<file path="config.mk">
export PLATFORM = asap7
export DESIGN_NAME = seg_digit_drawer
export DESIGN_NICKNAME = d
export VERILOG_FILES = /design/src/rtl/seg_digit_pkg.sv /design/src/rtl/seg_line_stepper.sv /design/src/rtl/seg_digit_drawer.sv
export SDC_FILE = /design/constraint.sdc
export NUM_CORES = 1
export LEC_CHECK = 0
export ABC_AREA = 0
export BUFFER_PORTS_ARGS = -buffer_cell BUFx4_ASAP7_75t_R
export CORE_MARGIN = 1.5
export CORE_UTILIZATION = 25
export CORNER = TC
export DETAILED_ROUTE_END_ITERATION = 6
export SYNTH_ARGS = -nofsm -noshare
export SYNTH_HDL_FRONTEND = slang
export SYNTH_HIERARCHICAL = 1
export SYNTH_MINIMUM_KEEP_SIZE = 0
export SYNTH_SLANG_ARGS = --single-unit
</file>
<file path="constraint.sdc">
# times in ps, capacitances in fF
create_clock -name clk -period 907 [get_ports clk]
set_input_delay 136.05 -clock clk [delete_from_list [all_inputs] [get_ports clk]]
set_output_delay 136.05 -clock clk [all_outputs]
set_load 5 [all_outputs]
</file>
<file path="src/rtl/seg_digit_pkg.sv">
`default_nettype none
// ============================================================================
// Module  : seg_digit_pkg
// Brief   : Shared types and tables for the seven-segment digit drawer:
//           FSM state encoding, segment indices, digit-to-mask decode and
//           segment orientation.
// Revision: 1.0 - initial release
// ============================================================================
package seg_digit_pkg;

  typedef enum logic [1:0] {
    S_IDLE = 2'd0,
    S_SCAN = 2'd1,
    S_DRAW = 2'd2,
    S_DONE = 2'd3
  } state_e;

  // Segment indices in drawing order a..g
  localparam logic [2:0] SEG_A = 3'd0;
  localparam logic [2:0] SEG_B = 3'd1;
  localparam logic [2:0] SEG_C = 3'd2;
  localparam logic [2:0] SEG_D = 3'd3;
  localparam logic [2:0] SEG_E = 3'd4;
  localparam logic [2:0] SEG_F = 3'd5;
  localparam logic [2:0] SEG_G = 3'd6;

  // Bit n set when segment n runs horizontally (a, d, g)
  localparam logic [6:0] SEG_HORIZ = 7'b1001001;

  // Lit segments for a decimal digit, bit order g..a; 10-15 are blank
  function automatic logic [6:0] digit_to_mask(input logic [3:0] d);
    logic [6:0] m;
    case (d)
      4'd0:    m = 7'b0111111;
      4'd1:    m = 7'b0000110;
      4'd2:    m = 7'b1011011;
      4'd3:    m = 7'b1001111;
      4'd4:    m = 7'b1100110;
      4'd5:    m = 7'b1101101;
      4'd6:    m = 7'b1111101;
      4'd7:    m = 7'b0000111;
      4'd8:    m = 7'b1111111;
      4'd9:    m = 7'b1101111;
      default: m = 7'b0000000;
    endcase
    return m;
  endfunction

endpackage
`default_nettype wire

</file>
<file path="src/rtl/seg_line_stepper.sv">
`default_nettype none
// ============================================================================
// Module  : seg_line_stepper
// Brief   : Walks SEG_LEN pixels of one straight segment from a loaded start
//           point, horizontally or vertically, flagging the final pixel.
// Revision: 1.0 - initial release
// ============================================================================
module seg_line_stepper #(
  parameter int SEG_LEN = 7,
  parameter int X_W     = 8,
  parameter int Y_W     = 7
) (
  input  logic           clk,
  input  logic           resetn,
  input  logic           load_i,
  input  logic           step_i,
  input  logic           horiz_i,
  input  logic [X_W-1:0] x0_i,
  input  logic [Y_W-1:0] y0_i,
  output logic [X_W-1:0] x_o,
  output logic [Y_W-1:0] y_o,
  output logic           last_o
);

  localparam logic [3:0] PIX_LAST = 4'(SEG_LEN - 1);

  logic [X_W-1:0] bx_q;
  logic [Y_W-1:0] by_q;
  logic           horiz_q;
  logic [3:0]     pix_q;
  logic [3:0]     pix_d;

  // Pixel index: restart on load, advance on step, park on the last pixel
  always_comb begin
    pix_d = pix_q;
    if (load_i) begin
      pix_d = 4'd0;
    end else if (step_i && !last_o) begin
      pix_d = pix_q + 4'd1;
    end
  end

  // Capture the segment start point and orientation, hold the pixel index
  always_ff @(posedge clk or negedge resetn) begin
    if (!resetn) begin
      bx_q    <= '0;
      by_q    <= '0;
      horiz_q <= 1'b0;
      pix_q   <= 4'd0;
    end else begin
      if (load_i) begin
        bx_q    <= x0_i;
        by_q    <= y0_i;
        horiz_q <= horiz_i;
      end
      pix_q <= pix_d;
    end
  end

  // Current coordinate: the index is added on the axis of travel only
  always_comb begin
    x_o    = horiz_q ? (bx_q + X_W'(pix_q)) : bx_q;
    y_o    = horiz_q ? by_q : (by_q + Y_W'(pix_q));
    last_o = (pix_q == PIX_LAST);
  end

endmodule
`default_nettype wire

</file>
<file path="src/rtl/seg_digit_drawer.sv">
`default_nettype none
// ============================================================================
// Module  : seg_digit_drawer
// Brief   : Draws a decimal digit as a seven-segment glyph, one pixel per
//           cycle, offset from a tile origin, with start/busy/done handshake.
// Revision: 1.0 - initial release
// ============================================================================
module seg_digit_drawer
  import seg_digit_pkg::*;
#(
  parameter int SEG_LEN = 7,
  parameter int X_OFF   = 11,
  parameter int Y_OFF   = 7,
  parameter int X_W     = 8,
  parameter int Y_W     = 7,
  parameter int C_W     = 3
) (
  input  logic           clk,
  input  logic           resetn,
  input  logic           start,
  input  logic [3:0]     digit,
  input  logic [X_W-1:0] xIn,
  input  logic [Y_W-1:0] yIn,
  input  logic [C_W-1:0] colourIn,
  output logic           busy,
  output logic           done,
  output logic           plot,
  output logic [X_W-1:0] xOut,
  output logic [Y_W-1:0] yOut,
  output logic [C_W-1:0] colourOut
);

  localparam logic [X_W-1:0] L1_X = X_W'(SEG_LEN - 1);
  localparam logic [Y_W-1:0] L1_Y = Y_W'(SEG_LEN - 1);
  localparam logic [Y_W-1:0] L2_Y = Y_W'(2 * SEG_LEN - 2);

  state_e         state_q, state_d;
  logic [2:0]     seg_q, seg_d;
  logic [6:0]     mask_q;
  logic [X_W-1:0] ox_q;
  logic [Y_W-1:0] oy_q;
  logic [C_W-1:0] colour_q;

  logic           busy_q, done_q, plot_q;
  logic [X_W-1:0] xout_q;
  logic [Y_W-1:0] yout_q;
  logic [C_W-1:0] cout_q;

  logic           load;
  logic           step;
  logic [X_W-1:0] sx;
  logic [Y_W-1:0] sy;
  logic [X_W-1:0] px;
  logic [Y_W-1:0] py;
  logic           last;

  // Next state: scan the mask one segment per cycle, draw lit segments
  always_comb begin
    state_d = state_q;
    seg_d   = seg_q;
    load    = 1'b0;
    step    = 1'b0;
    case (state_q)
      S_IDLE: begin
        if (start) begin
          state_d = S_SCAN;
          seg_d   = SEG_A;
        end
      end
      S_SCAN: begin
        if (mask_q[seg_q]) begin
          load    = 1'b1;
          state_d = S_DRAW;
        end else if (seg_q == SEG_G) begin
          state_d = S_DONE;
        end else begin
          seg_d = seg_q + 3'd1;
        end
      end
      S_DRAW: begin
        step = 1'b1;
        if (last) begin
          if (seg_q == SEG_G) begin
            state_d = S_DONE;
          end else begin
            state_d = S_SCAN;
            seg_d   = seg_q + 3'd1;
          end
        end
      end
      default: state_d = S_IDLE;
    endcase
  end

  // Start point of the segment currently being scanned
  always_comb begin
    sx = ox_q;
    sy = oy_q;
    case (seg_q)
      SEG_B:   begin sx = ox_q + L1_X; sy = oy_q;        end
      SEG_C:   begin sx = ox_q + L1_X; sy = oy_q + L1_Y; end
      SEG_D:   begin sx = ox_q;        sy = oy_q + L2_Y; end
      SEG_E:   begin sx = ox_q;        sy = oy_q + L1_Y; end
      SEG_G:   begin sx = ox_q;        sy = oy_q + L1_Y; end
      default: begin sx = ox_q;        sy = oy_q;        end
    endcase
  end

  seg_line_stepper #(
    .SEG_LEN (SEG_LEN),
    .X_W     (X_W),
    .Y_W     (Y_W)
  ) u_stepper (
    .clk     (clk),
    .resetn  (resetn),
    .load_i  (load),
    .step_i  (step),
    .horiz_i (SEG_HORIZ[seg_q]),
    .x0_i    (sx),
    .y0_i    (sy),
    .x_o     (px),
    .y_o     (py),
    .last_o  (last)
  );

  // State, segment index and the request snapshot taken at accept
  always_ff @(posedge clk or negedge resetn) begin
    if (!resetn) begin
      state_q  <= S_IDLE;
      seg_q    <= 3'd0;
      mask_q   <= 7'd0;
      ox_q     <= '0;
      oy_q     <= '0;
      colour_q <= '0;
    end else begin
      state_q <= state_d;
      seg_q   <= seg_d;
      if (state_q == S_IDLE && start) begin
        mask_q   <= digit_to_mask(digit);
        ox_q     <= xIn + X_W'(X_OFF);
        oy_q     <= yIn + Y_W'(Y_OFF);
        colour_q <= colourIn;
      end
    end
  end

  // Registered outputs trail the state by one cycle; coordinates hold between pixels
  always_ff @(posedge clk or negedge resetn) begin
    if (!resetn) begin
      busy_q <= 1'b0;
      done_q <= 1'b0;
      plot_q <= 1'b0;
      xout_q <= '0;
      yout_q <= '0;
      cout_q <= '0;
    end else begin
      busy_q <= (state_q != S_IDLE);
      done_q <= (state_q == S_DONE);
      plot_q <= (state_q == S_DRAW);
      if (state_q == S_DRAW) begin
        xout_q <= px;
        yout_q <= py;
        cout_q <= colour_q;
      end
    end
  end

  assign busy      = busy_q;
  assign done      = done_q;
  assign plot      = plot_q;
  assign xOut      = xout_q;
  assign yOut      = yout_q;
  assign colourOut = cout_q;

endmodule
`default_nettype wire

</file>
* Word-level counts from Yosys, hierarchy flattened
Memory sizes are Yosys's and may differ from the RTL's. A register that Yosys moved wholly into a read port is not among the register bits.
Cells that the tools add are included.
** Cells by class
- Equal/unequal tests :: 13
- Muxes and demuxes :: 22
- Reductions and logical operators :: 13
- Order comparisons :: 1
- $add $sub $neg :: 9
** Operators by type and width (number)
- 8-bit two-way mux :: 2
- 7-bit by 3-bit adder with 7-bit output, second input constant :: 2
- 7-bit case mux with 2 select lines :: 1
- 3-bit two-way mux :: 4
- 2-bit two-way mux :: 5
- 3-bit case mux with 3 select lines :: 1
- 8-bit by 3-bit adder with 8-bit output, second input constant :: 1
- 8-bit by 4-bit adder with 8-bit output :: 1
- 8-bit by 4-bit adder with 8-bit output, second input constant :: 1
- 4-bit two-way mux :: 2
- 7-bit by 4-bit adder with 7-bit output :: 1
- 7-bit by 4-bit adder with 7-bit output, second input constant :: 1
- 7-bit two-way mux :: 1
- 3-bit by 2-bit == test with 1-bit output, second input constant :: 2
- 3-bit == test, second input constant :: 2
- 2-bit case mux with 3 select lines :: 1
- 4-bit by 1-bit adder with 4-bit output, second input constant :: 1
- 2-bit == test, second input constant :: 2
- 4-bit by 3-bit == test with 1-bit output, second input constant :: 1
- 3-bit by 4-bit < comparator with 1-bit output, second input constant :: 1
- 1-bit two-way mux :: 4
- 2-bit != test, second input constant :: 2
- 4-bit AND reduction :: 1
- 2-bit nonzero test :: 2
- 13 further kinds :: 16
** Word-level totals
- Memories :: 2
- Word-level logic and storage cells :: 74
- ROM bits :: 120
- Input bits :: 25
- Register bits :: 63
- Output and inout port bits :: 21
** Memory list
- (no name shown) :: words 16, width 7, read ports 1, clocked after Yosys merged registers in 1, wr ports 0, line seg_digit_pkg.sv:33 : case (d)
- (no name shown) :: words 8, width 1, read ports 1, clocked after Yosys merged registers in 1, wr ports 0, line seg_digit_drawer.sv:118 : .horiz_i (SEG_HORIZ[seg_q]),

* Logic depth before layout (Yosys ltp)
Gate-level depths: netlist of the first run.
- Depth in word-level cells :: 5
- Gate-level depth with buffers :: 11
- Depth with buffers taken out :: 9

* By module
Netlist of the first run, hierarchy kept.
** By module, submodules not included
- seg_digit_drawer :: area each 43.215 sq um, cells each 306, times used 1, seq. area each 19.333 sq um
- seg_line_stepper :: area each 21.141 sq um, cells each 151, times used 1, seq. area each 7.582 sq um

* Least setup slack after synthesis of the first run
OpenSTA, ideal clock, no wires.
- Kind :: register -> register
- Start point :: register u_stepper.pix_q[0]
- End point :: register yout_q[6] (netlist: yOut[6])
- Arrival time :: 334.2 ps
- Library setup time :: 19.6 ps
- Buffers on the path :: 2
- Cell stages (with the launch flop) :: 12
- Data required time :: 887.4 ps
- Period minus slack after synthesis :: 353.8 ps
- Slack :: 553.2 ps
- Path through :: DFFASRHQNx1 -> BUFx3 -> OR2x2 -> BUFx2 -> MAJx2 -> MAJx2 -> FAx1 -> AND3x1 -> AND2x2 -> XNOR2x2 -> AND3x1 -> AO21x1
** On the way
- Word-level cells in the longest chain between the ends :: 2
** RTL lines
- start: declaration :: line seg_line_stepper.sv:30 : logic [3:0] pix_q;
- start signal: assignment :: line seg_line_stepper.sv:56 : pix_q <= pix_d;
- 7-bit by 4-bit adder with 7-bit output :: line seg_line_stepper.sv:63 : y_o = horiz_q ? by_q : (by_q + Y_W'(pix_q));
- 7-bit two-way mux :: line seg_line_stepper.sv:63
- named net py[6] :: line seg_digit_drawer.sv:54 : logic [Y_W-1:0] py;
- end signal: assignment :: line seg_digit_drawer.sv:162 : yout_q <= py;
- end: declaration :: line seg_digit_drawer.sv:46 : logic [Y_W-1:0] yout_q;
The timed path passes the listed nets, and every way through them passes these cells.
A chain may end at the register's enable or synchronous reset.

* Final worst setup path of the first run
- Start point :: register seg_q[0]
- End point :: register u_stepper.pix_q[3]
** On the way
- Word-level cells in the longest chain between the ends :: 5
- Elaborated cells between the ends (all ways) :: 6
- Classes of those cells :: mux (5); reduce/logical (1)
** RTL lines
- start: declaration :: line seg_digit_drawer.sv:38 : logic [2:0] seg_q, seg_d;
- start signal: assignment :: line seg_digit_drawer.sv:137 : seg_q <= seg_d;
- 1-bit binary-select mux with 3-bit select (*) :: line seg_digit_drawer.sv:71 : if (mask_q[seg_q]) begin
- 1-bit two-way mux (implied by the code) (*) :: line seg_digit_drawer.sv:71
- 1-bit two-way mux (*) :: line seg_digit_drawer.sv:71
- 1-bit two-way mux (*) :: line seg_digit_drawer.sv:63 : case (state_q)
- named net load :: line seg_digit_drawer.sv:49 : logic load;
- 4-bit two-way mux / 2-bit nonzero test (equally long branches)
The timed path passes the listed nets; every way through them passes the cells marked *. The select of a mux whose other input is x is not followed.

==> results.md, run 1 <==
* Outcome: finished clean
* Yosys cell types at 40
* # IOs at 46
* CTS Root Cell: BUFx4
* CTS clk-pin slew, worst paths at 25 ps
* Nets@finish at 584
* Least-Margin Pin Slew at 217.8 ps
* First-pass GRT wire length at 1812 µm
* ANT cells at 0
* Total power divided by cell area at 7931 nW/µm²
* Post-synthesis sequential area ratio at 41.82%
* Syn. warnings at 33
* Max incr delay on CP at 98 ps
* Synth top area share at 41.82%
* CTS Hold Bufs at 0
* Gr ovfl total at 0
* Initial Util at 25.71%
* Maximum clock frequency at 2245 MHz
* Peak VDD IR at 1.731 mV
* Core area at 250.3 µm²
* First-pass DRT Iterations at 3
* Routed len/inst at 1.631 µm
* DR iter-0 viols at 104
* Max-cap violations at 0
* Most used DFF post-synth: DFFASRHQNx1
* Cells after Synth at 457
* Slew Limit Fails at 0
* DRC at 0
* Die Area at 362.7 µm²
* I/O Buffers at 45
* GRT Overall Usage at 3.811%
* Final ANT Viol Nets at 0
* Crit-path slowest cell: DFFASRHQNx1
* Post-CTS setup buffers at 0
* Mean Syn Cell Area at 0.1408 µm²
* Kind of end point of the critical path: flip-flop
* Share of cells above drive strength 1 at 31.73%
* # rows at 58
* Hold Vio Cnt, Final at 0
* Clk buf depth at 2
* Final Cycle Share at 49.11%
* H-tree depth at 3
* CTS buffer count at 9
* Lkg Pwr at 0.04920 µW
* Post-cts sizing count at 0
* Dpl hpwl at 831.9 µm
* Synth top area cells: DFFASRHQNx1, AO21x1, NOR2x1
* Later-pin clock latency in the skew report at 64 ps
* Pin count of the biggest net entering global routing at 72
* Non-Filler Instances at 677
* Die height at 19.04 µm
* Drt total wl at 1104 µm
* Placed Instances at 661
* Global placement routability congestion at 0.5158
* Worst Path Required at 966 ps
* Worst-case clock skew at 4.933 ps
* Asr flop ratio synth at 100.0%
* Arrival @ worst endpoint at 504 ps
* DR vias at 4056
* Kind of critical path: flip-flop to flip-flop
* Via density at 5.991
* Max FO, Critical Path at 28
* Worst Setup Start Kind: flip-flop
* Max transition margin at 31.93%
* Number of global-route vias before repair at 3566
* CTS tree: built
* P&R area growth vs syn at 16.13%
* Die Wd at 19.04 µm
* Synthesis-stage register bit count at 71
* Finish-stage setup viols at 0
* CP dominant cell by count: INVx1
* Yosys top cell by area: DFFASRHQNx1
* Synthesized area at 64.36 µm²
* Worst path cell trace: INVx1, AO31x2, OA222x2, NAND2x1, INVx1, INVx1, AND2x2
* RSZ-0062 raised after global routing: false
* Min Clock Period, post-route at 445.5 ps
* Worst Hold Class: flip-flop to flip-flop
* Commonest non-fill, non-tap cells in the layout: DFFASRHQNx1, TIEHIx1, AO21x1
* Num Clock Sinks at 71
* Post-route setup TNS at 0 ps
==> metal layers <==
metal | vias to the layer above | routed length [µm] | global-route usage [%]
M1 | 1624 | - | -
M6 | 0 | 0 | 0
M7 | - | 0 | 0
M3 | 154 | 457 | 6.005
M2 | 2255 | 542 | 10.25
M4 | 23 | 67 | 1.196
M5 | 0 | 36 | 1.516
==> synthesized netlist by cell type (all sizes together) (12+ instances only) <==
cell type  number
AND3           29
OA21           27
NAND2          20
DFFASRHQN      71
NOR2           32
XNOR2          20
INV            55
OR3            12
XOR2           14
AND2           24
BUF            27
AO21           55
==> metrics by stage <==
stage | util, % | total power (µW) | setup slack (ps) | instance area, µm² | hold slack [ps]
floorplan | - | 495.9 | 553.2 | 67.37 | 54.37
detailed placement | 29.18 | 534.2 | 464.1 | 73.03 | 58.49
global route | 29.86 | 620.1 | 438.1 | 74.74 | 59.19
CTS | 29.86 | 597.1 | 459.4 | 74.74 | 57.65
finish | 29.86 | 592.7 | 461.5 | 74.74 | 57.74
global placement | 29.18 | 532.4 | 470.1 | 73.03 | 58.41
==> critical path, delay by kind of cell (launching register included) <==
family | cells | cell delay (ps)
compound gates | 2 | 73
flops | 1 | 98
buf+inv | 3 | 211
simple gates | 2 | 54
==> report_power, final <==
part / total (µW) / internal (µW) / leakage, µW / switching [µW]
combinational: 321 / 168 / 0.0350 / 153
sequential: 208 / 153 / 0.0122 / 54.5
clock: 63.9 / 29.3 / 0.00207 / 34.6
==> layout make-up <==
cell class / count / area [µm²]
Multi-Input combinational cell: 302 / 32.50
Clock inverter: 4 / 0.3353
Tie cell: 71 / 3.106
Fill cell: 1168 / 175.6
Tap cell: 116 / 3.383
Clock buffer: 12 / 1.371
Timing Repair Buffer: 46 / 4.680
Inverter: 55 / 2.449
Sequential cell: 71 / 26.91
==> cells by family after synthesis <==
group | after synthesis | synth area share [%]
flops | 71 | 41.82
xor+xnor | 34 | 8.564
fa+ha+maj | 7 | 1.767
other cells | 2 | 0.1359
simple gates | 138 | 19.64
compound gates | 123 | 20.53
buf+inv | 82 | 7.544
==> flip-flops by register name (all words and copies together) (netlist names), 2 cells and up <==
name / flops
yOut: 7
ox_q: 8
mask_q: 7
u_stepper/bx_q: 8
seg_q: 3
xOut: 8
u_stepper/pix_q: 4
colourOut: 3
u_stepper/by_q: 7
colour_q: 3
state_q: 2
oy_q: 7
==> worst paths after layout <==
check / end / depth (start not counted) / slack, ps / start
worst max-delay path: u_stepper/pix_q[3] / 7 / 462 / seg_q[0]
worst min-delay path: mask_q[0] / 1 / 58 / mask_q[0]
worst max register to register: u_stepper/pix_q[3] / 7 / 462 / seg_q[0]
worst min register to register: mask_q[0] / 1 / 58 / mask_q[0]
max in group asynchronous: ox_q[5] / 1 / 759 / resetn
min in group asynchronous: colour_q[0] / 1 / 90 / resetn
Note: power is estimated with default switching activity, not from simulation.
==> inputs of run 2 (changes only) <==
Settings changed: ABC_AREA 0 to 1.
Clock period 907 ps to 450 ps, I/O delays scaled along.
==> run 2 against run 1 <==
Sequential power grew 96%. Design area grew 2.6%. Synthesized cell count is 7.0% higher. Core utilization fell by 0.058 points. Critical path depth increased by 2. Routed wire length fell by 1.6%. Clock skew fell by 0.84 ps. Clock power up 96%. First-iteration DRC count grew 3.8%. Power is 100% higher. Critical path type unchanged.
==> results.md, run 2 <==
* CTS Root Cell: BUFx4
* Yosys top cell by area: DFFASRHQNx1
* Via density at 5.600
* Hold path startpoint: yIn[6]
* Max incr delay on CP at 110 ps
* Synth cell count leaders: INVx1, NOR2x1, DFFASRHQNx1
* Post-route setup TNS at 0 ps
* Asr flop ratio synth at 100.0%
* Reg2reg path depth at 9
* Crit path buf inv count at 2
* Reg-to-reg endpoint: seg_q[1]
* Global placement routability congestion at 0.5330
* First-pass DRT Iterations at 2
* Lkg Pwr at 0.04938 µW
* Post-CTS setup buffers at 0
* Final Cycle Share at 74.67%
* Kind of end point of the critical path: flip-flop
* ANT cells at 0
* Max transition margin at 45.74%
* GRT Overall Usage at 3.781%
* Most used DFF post-synth: DFFASRHQNx1
* CTS Hold Bufs at 0
* Die Wd at 19.20 µm
* Cell family with the largest share of critical-path delay: simple AND/OR/NAND/NOR gates
* DP Area at 75.00 µm²
* Pre-CTS WS at 117.6 ps
* P&R area growth vs syn at 16.80%
* Die height at 19.20 µm
* Kind of critical path: flip-flop to flip-flop
* Reg2reg start: u_stepper/pix_q[1]
* Core area at 257.2 µm²
* RSZ-0062 raised after global routing: false
* DR vias at 4043
* Worst path cell trace: INVx8, AND4x1, INVx1, NAND2x1, OAI21x1, NOR2x1, OAI21x1, OR2x2, OAI21x1
* FF-to-FF setup slack at 114 ps
* Num Clock Sinks at 71
* CTS buffer count at 9
* Worst-case clock skew at 4.091 ps
* Worst Path Required at 497 ps
* Final ANT Viol Nets at 0
* Nets@finish at 627
* Synth top area cells: DFFASRHQNx1, NOR2x1, AO21x1
* Slew Limit Fails at 0
* Outcome: finished clean
* Final instance area at 76.65 µm²
* Most instantiated library cell after synthesis: INVx1
* Cells after Synth at 489
* Maximum clock frequency at 2976 MHz
* First-pass GRT wire length at 1815 µm
* Total power divided by cell area at 15680 nW/µm²
* Arrival @ worst endpoint at 383 ps
* DRC at 0
* Least-Margin Pin Slew at 173.6 ps
* Later-pin clock latency in the skew report at 65 ps
* Commonest non-fill, non-tap cell in the layout: INVx1
* Die Area at 368.7 µm²
* Finish-stage setup viols at 0
* Number of global-route vias before repair at 3671
* Worst Hold Depth at 3
* Post-cts sizing count at 0
* Worst Hold Class: input port to flip-flop
* Syn. warnings at 33
* Peak VDD IR at 3.513 mV
* H-tree depth at 3
* Initial Util at 25.51%
* Min Clock Period, post-route at 336.0 ps
* Pin count of the biggest net entering global routing at 72
* CP dominant cell by count: OAI21x1
* Mean Syn Cell Area at 0.1342 µm²
* Share of cells above drive strength 1 at 23.68%
* Post-synthesis sequential area ratio at 41.01%
* CTS tree: built
* Synthesized area at 65.63 µm²
* Yosys cell types at 39
* WHS Endpoint: oy_q[6]
* Drt total wl at 1086 µm
* Synthesis-stage register bit count at 71
* Max FO, Critical Path at 7
* Clk buf depth at 2
* CTS clk-pin slew, worst paths at 26 ps
* Routed len/inst at 1.504 µm
* Hold Vio Cnt, Final at 0
* # rows at 59
* DR iter-0 viols at 108
* Worst Setup Start Kind: flip-flop
* Commonest non-fill, non-tap cells in the layout: INVx1, NOR2x1, DFFASRHQNx1, TIEHIx1, AO21x1
* Crit-path slowest cell: DFFASRHQNx1
* Dpl hpwl at 821.8 µm
* Gr ovfl total at 0
* # IOs at 46
* PnR worst setup slack at 114.0 ps
* Synth top area share at 41.01%
* Max-cap violations at 0
* I/O Buffers at 45
-- run 2: changes by cell type after synthesis, sizes merged, moves of 9 or more --
| cell | delta |
|---|---|
| AO21 | +11 |
| OAI21 | +15 |
| INV | +29 |
| XNOR2 | -16 |
| OA21 | -15 |
| OAI22 | +9 |
| AND3 | -19 |
| NOR2 | +47 |
-- run 2: layout make-up --
cell class                      count  area [µm²]
Clock inverter                      6      0.5249
Inverter                           84       3.922
Clock buffer                       10       1.123
Tap cell                          118       3.441
Multi-Input combinational cell    312       32.53
Sequential cell                    71       26.91
Tie cell                           71       3.106
Fill cell                        1244       180.6
Timing Repair Buffer               50       5.088
-- run 2: tightest hold or removal path, cell delays in order --
cell	delay, ps
BUFx4	23
INVx1	10
OAI21x1	9
-- run 2: per-stage QoR --
stage	total power (µW)	cells	hold slack (ps)	util, %
after floorplan	1005	558	46.34	-
after global placement	1086	706	57.92	29.16
after CTS	1213	722	24.45	29.80
final	1202	722	26.53	29.80
after global routing	1261	722	23.20	29.80
after detailed placement	1089	706	57.79	29.16
-- run 2: how the worst max path moves through the flow --
stage / startpoint / endpoint / slack (ps) / cells after the start
after floorplan: u_stepper/pix_q[1] / seg_q[2] / 141 / 11
after global placement: u_stepper/pix_q[1] / seg_q[2] / 122 / 9
after detailed placement: u_stepper/pix_q[1] / seg_q[1] / 118 / 9
after CTS: u_stepper/pix_q[1] / seg_q[1] / 115 / 9
after global routing: u_stepper/pix_q[1] / seg_q[1] / 95 / 9
final: u_stepper/pix_q[1] / seg_q[1] / 114 / 9
-- run 2: per-layer routing --
| metal | part of all wire (%) | wire length, µm | GRT usage (%) |
|---|---|---|---|
| M2 | 50 | 541 | 10.06 |
| M3 | 41 | 440 | 6.034 |
| M6 | 0 | 0 | 0 |
| M7 | 0 | 0 | 0 |
| M5 | 1.8 | 20 | 1.001 |
| M4 | 7.7 | 84 | 1.701 |
-- run 2: report_power, final --
group / switching [µW] / internal, µW / leakage, µW / total [µW]
Clock: 73.4 / 51.9 / 0.00200 / 125
Sequential: 102 / 305 / 0.0120 / 407
Combinational: 350 / 319 / 0.0354 / 670
Total: 526 / 676 / 0.0494 / 1200
-- run 2: logic make-up after synthesis --
kind of cell | count (synthesis) | share of synthesized area, %
and+or+nand+nor | 153 | 21.80
AOI/OAI and AO/OA | 129 | 20.24
buffers and inverters | 104 | 9.287
DFF | 71 | 41.01
xor gates and xnor gates | 25 | 6.176
adders and majority gates | 5 | 1.355
other | 2 | 0.1333
==> inputs of run 3 (changes only) <==
Settings changed: ABC_AREA 1 to 0.
Clock period 450 ps to 310 ps, I/O delays scaled along.
==> run 3 against run 2 <==
The flow now finishes with violations (negative setup slack). Power rose by 54%. Clock-buffer cell count up 4. Clock skew increased by 0.51 ps. Fmax increased by 8.3%. Final cell count decreased by 0.97%. Setup slack lost 110 ps. Combinational power is 66% higher. Routed wire length increased by 7.0%. Register-to-register slack worse by 110 ps. Flip-flop and latch count is the same. Critical endpoint is now yOut[6].
==> results.md, run 3 (same netlist as run 1, synthesis figures left out) <==
* Outcome: complete, but fails checks
* Violated checks: negative setup slack
* Final Cycle Share at 100.1%
* Die Wd at 19.04 µm
* # rows at 58
* Dpl hpwl at 872.4 µm
* Min Clock Period, post-route at 310.2 ps
* Worst Hold Class: input port to async pin
* FF-to-FF setup slack at -0.2 ps
* DRC at 0
* Cell family with the largest share of critical-path delay: adder cells
* Num Clock Sinks at 71
* Die height at 19.04 µm
* Arrival @ worst endpoint at 358 ps
* Worst-case clock skew at 4.606 ps
* Final ANT Viol Nets at 0
* CTS clk-pin slew, worst paths at 23 ps
* PnR worst setup slack at -0.2315 ps
* Commonest non-fill, non-tap cells in the layout: DFFASRHQNx1, TIEHIx1, AO21x1
* Slew Limit Fails at 0
* CTS tree: built
* RSZ-0062 raised after global routing: true
* CP dominant cell by count: MAJx2
* DR iter-0 viols at 127
* Kind of critical path: flip-flop to flip-flop
* First-pass DRT Iterations at 4
* P&R area growth vs syn at 22.11%
* Max transition margin at 36.91%
* First-pass GRT wire length at 1898 µm
* Die Area at 362.7 µm²
* Drt total wl at 1162 µm
* Least-Margin Pin Slew at 201.9 ps
* Max-cap violations at 0
* Pin count of the biggest net entering global routing at 72
* I/O Buffers at 45
* DP Area at 76.15 µm²
* Nets@finish at 622
* Finish-stage setup viols at 1
* Core area at 250.3 µm²
* CTS buffer count at 9
* Routed len/inst at 1.625 µm
* Design Power at 1849 µW
* H-tree depth at 3
* Initial Util at 25.71%
* DR vias at 4219
* ANT cells at 0
* Gr ovfl total at 0
* GRT Overall Usage at 3.969%
* Worst path cell trace: BUFx3, MAJx2, MAJx2, FAx1, AND3x2, AND2x2, XNOR2x2, AND3x1, AO21x1
* Later-pin clock latency in the skew report at 63 ps
* Kind of end point of the critical path: flip-flop
* Number of global-route vias before repair at 3791
* Final Util at 31.40%
* Share of cells above drive strength 1 at 36.56%
* Crit path buf inv count at 1
* Hold Vio Cnt, Final at 0
* Crit-path slowest cell: DFFASRHQNx1
* Max FO, Critical Path at 2
* Worst Setup Start Kind: flip-flop
* Lkg Pwr at 0.05571 µW
* Total power divided by cell area at 23530 nW/µm²
* Worst Path Required at 358 ps
* Count of filler cells inserted in the layout at 1212
* Global placement routability congestion at 0.5257
* Peak VDD IR at 5.144 mV
* Clk buf depth at 2
* # IOs at 46
* CTS Root Cell: BUFx4
* Via density at 5.901
* Maximum clock frequency at 3223 MHz
* Max incr delay on CP at 67 ps
* Final instance area at 78.59 µm²
[run 3: final timing paths]
kind / startpoint / endpoint / cells past startpoint
max: u_stepper/pix_q[1] / yOut[6] / 9
min in group clk: colourIn[2] / colour_q[2] / 2
min: resetn / plot / 1
min reg2reg: mask_q[0] / mask_q[0] / 1
max reg2reg: u_stepper/pix_q[1] / yOut[6] / 9
max in group asynchronous: resetn / xOut[6] / 1
[run 3: final cells by class]
class / instances / area [µm²] / area share, %
clock buffers: 14 / 1.516 / 1.929
clock inverters: 2 / 0.1604 / 0.2041
inverters: 55 / 2.493 / 3.173
multi-input cells: 302 / 32.57 / 41.45
flip-flops and latches: 71 / 26.91 / 34.25
well taps: 116 / 3.383 / 4.304
tie cells: 71 / 3.106 / 3.952
repair buffers: 84 / 8.442 / 10.74
[run 3: what timing repair did]
action | CTS | global route
setup endpoints to repair | 2 | 6
pin swaps | 4 | 10
resized for setup | 1 | 1
hold buffers | 0 | 0
endpoints found under the hold margin | 0 | 0
setup buffers | 4 | 3
[run 3: power breakdown]
part           leakage [µW]  switching [µW]  internal [µW]  total (µW)
registers            0.0122             104            448         551
clock network       0.00200            96.4           88.5         185
logic                0.0415             531            582        1110
[run 3: worst register-to-register path, stage by stage, from the launching register on]
cell and delay (ps):
DFFASRHQNx1 67, BUFx3 27, MAJx2 30, MAJx2 30, FAx1 26, AND3x2 35, AND2x2 21, XNOR2x2 22
AND3x1 24, AO21x1 16
[run 3: metal layers]
metal	routed length, µm	GRT usage, %
M2	573	10.83
M3	490	6.518
M4	71	1.057
M5	26	1.241
M6	0	0
M7	0	0
[run 3: stage by stage]
| step | instances | setup TNS, ps | hold slack (ps) | setup slack [ps] |
|---|---|---|---|---|
| floorplan | 526 | -56.96 | 25.34 | -38.40 |
| global placement | 692 | -3.874 | 56.76 | -3.874 |
| detailed placement | 692 | -6.298 | 57.04 | -6.298 |
| CTS | 712 | -0.7636 | 7.271 | -0.7636 |
| global route | 715 | -21.86 | 6.144 | -9.438 |
| finish | 715 | -0.2315 | 2.936 | -0.2315 |
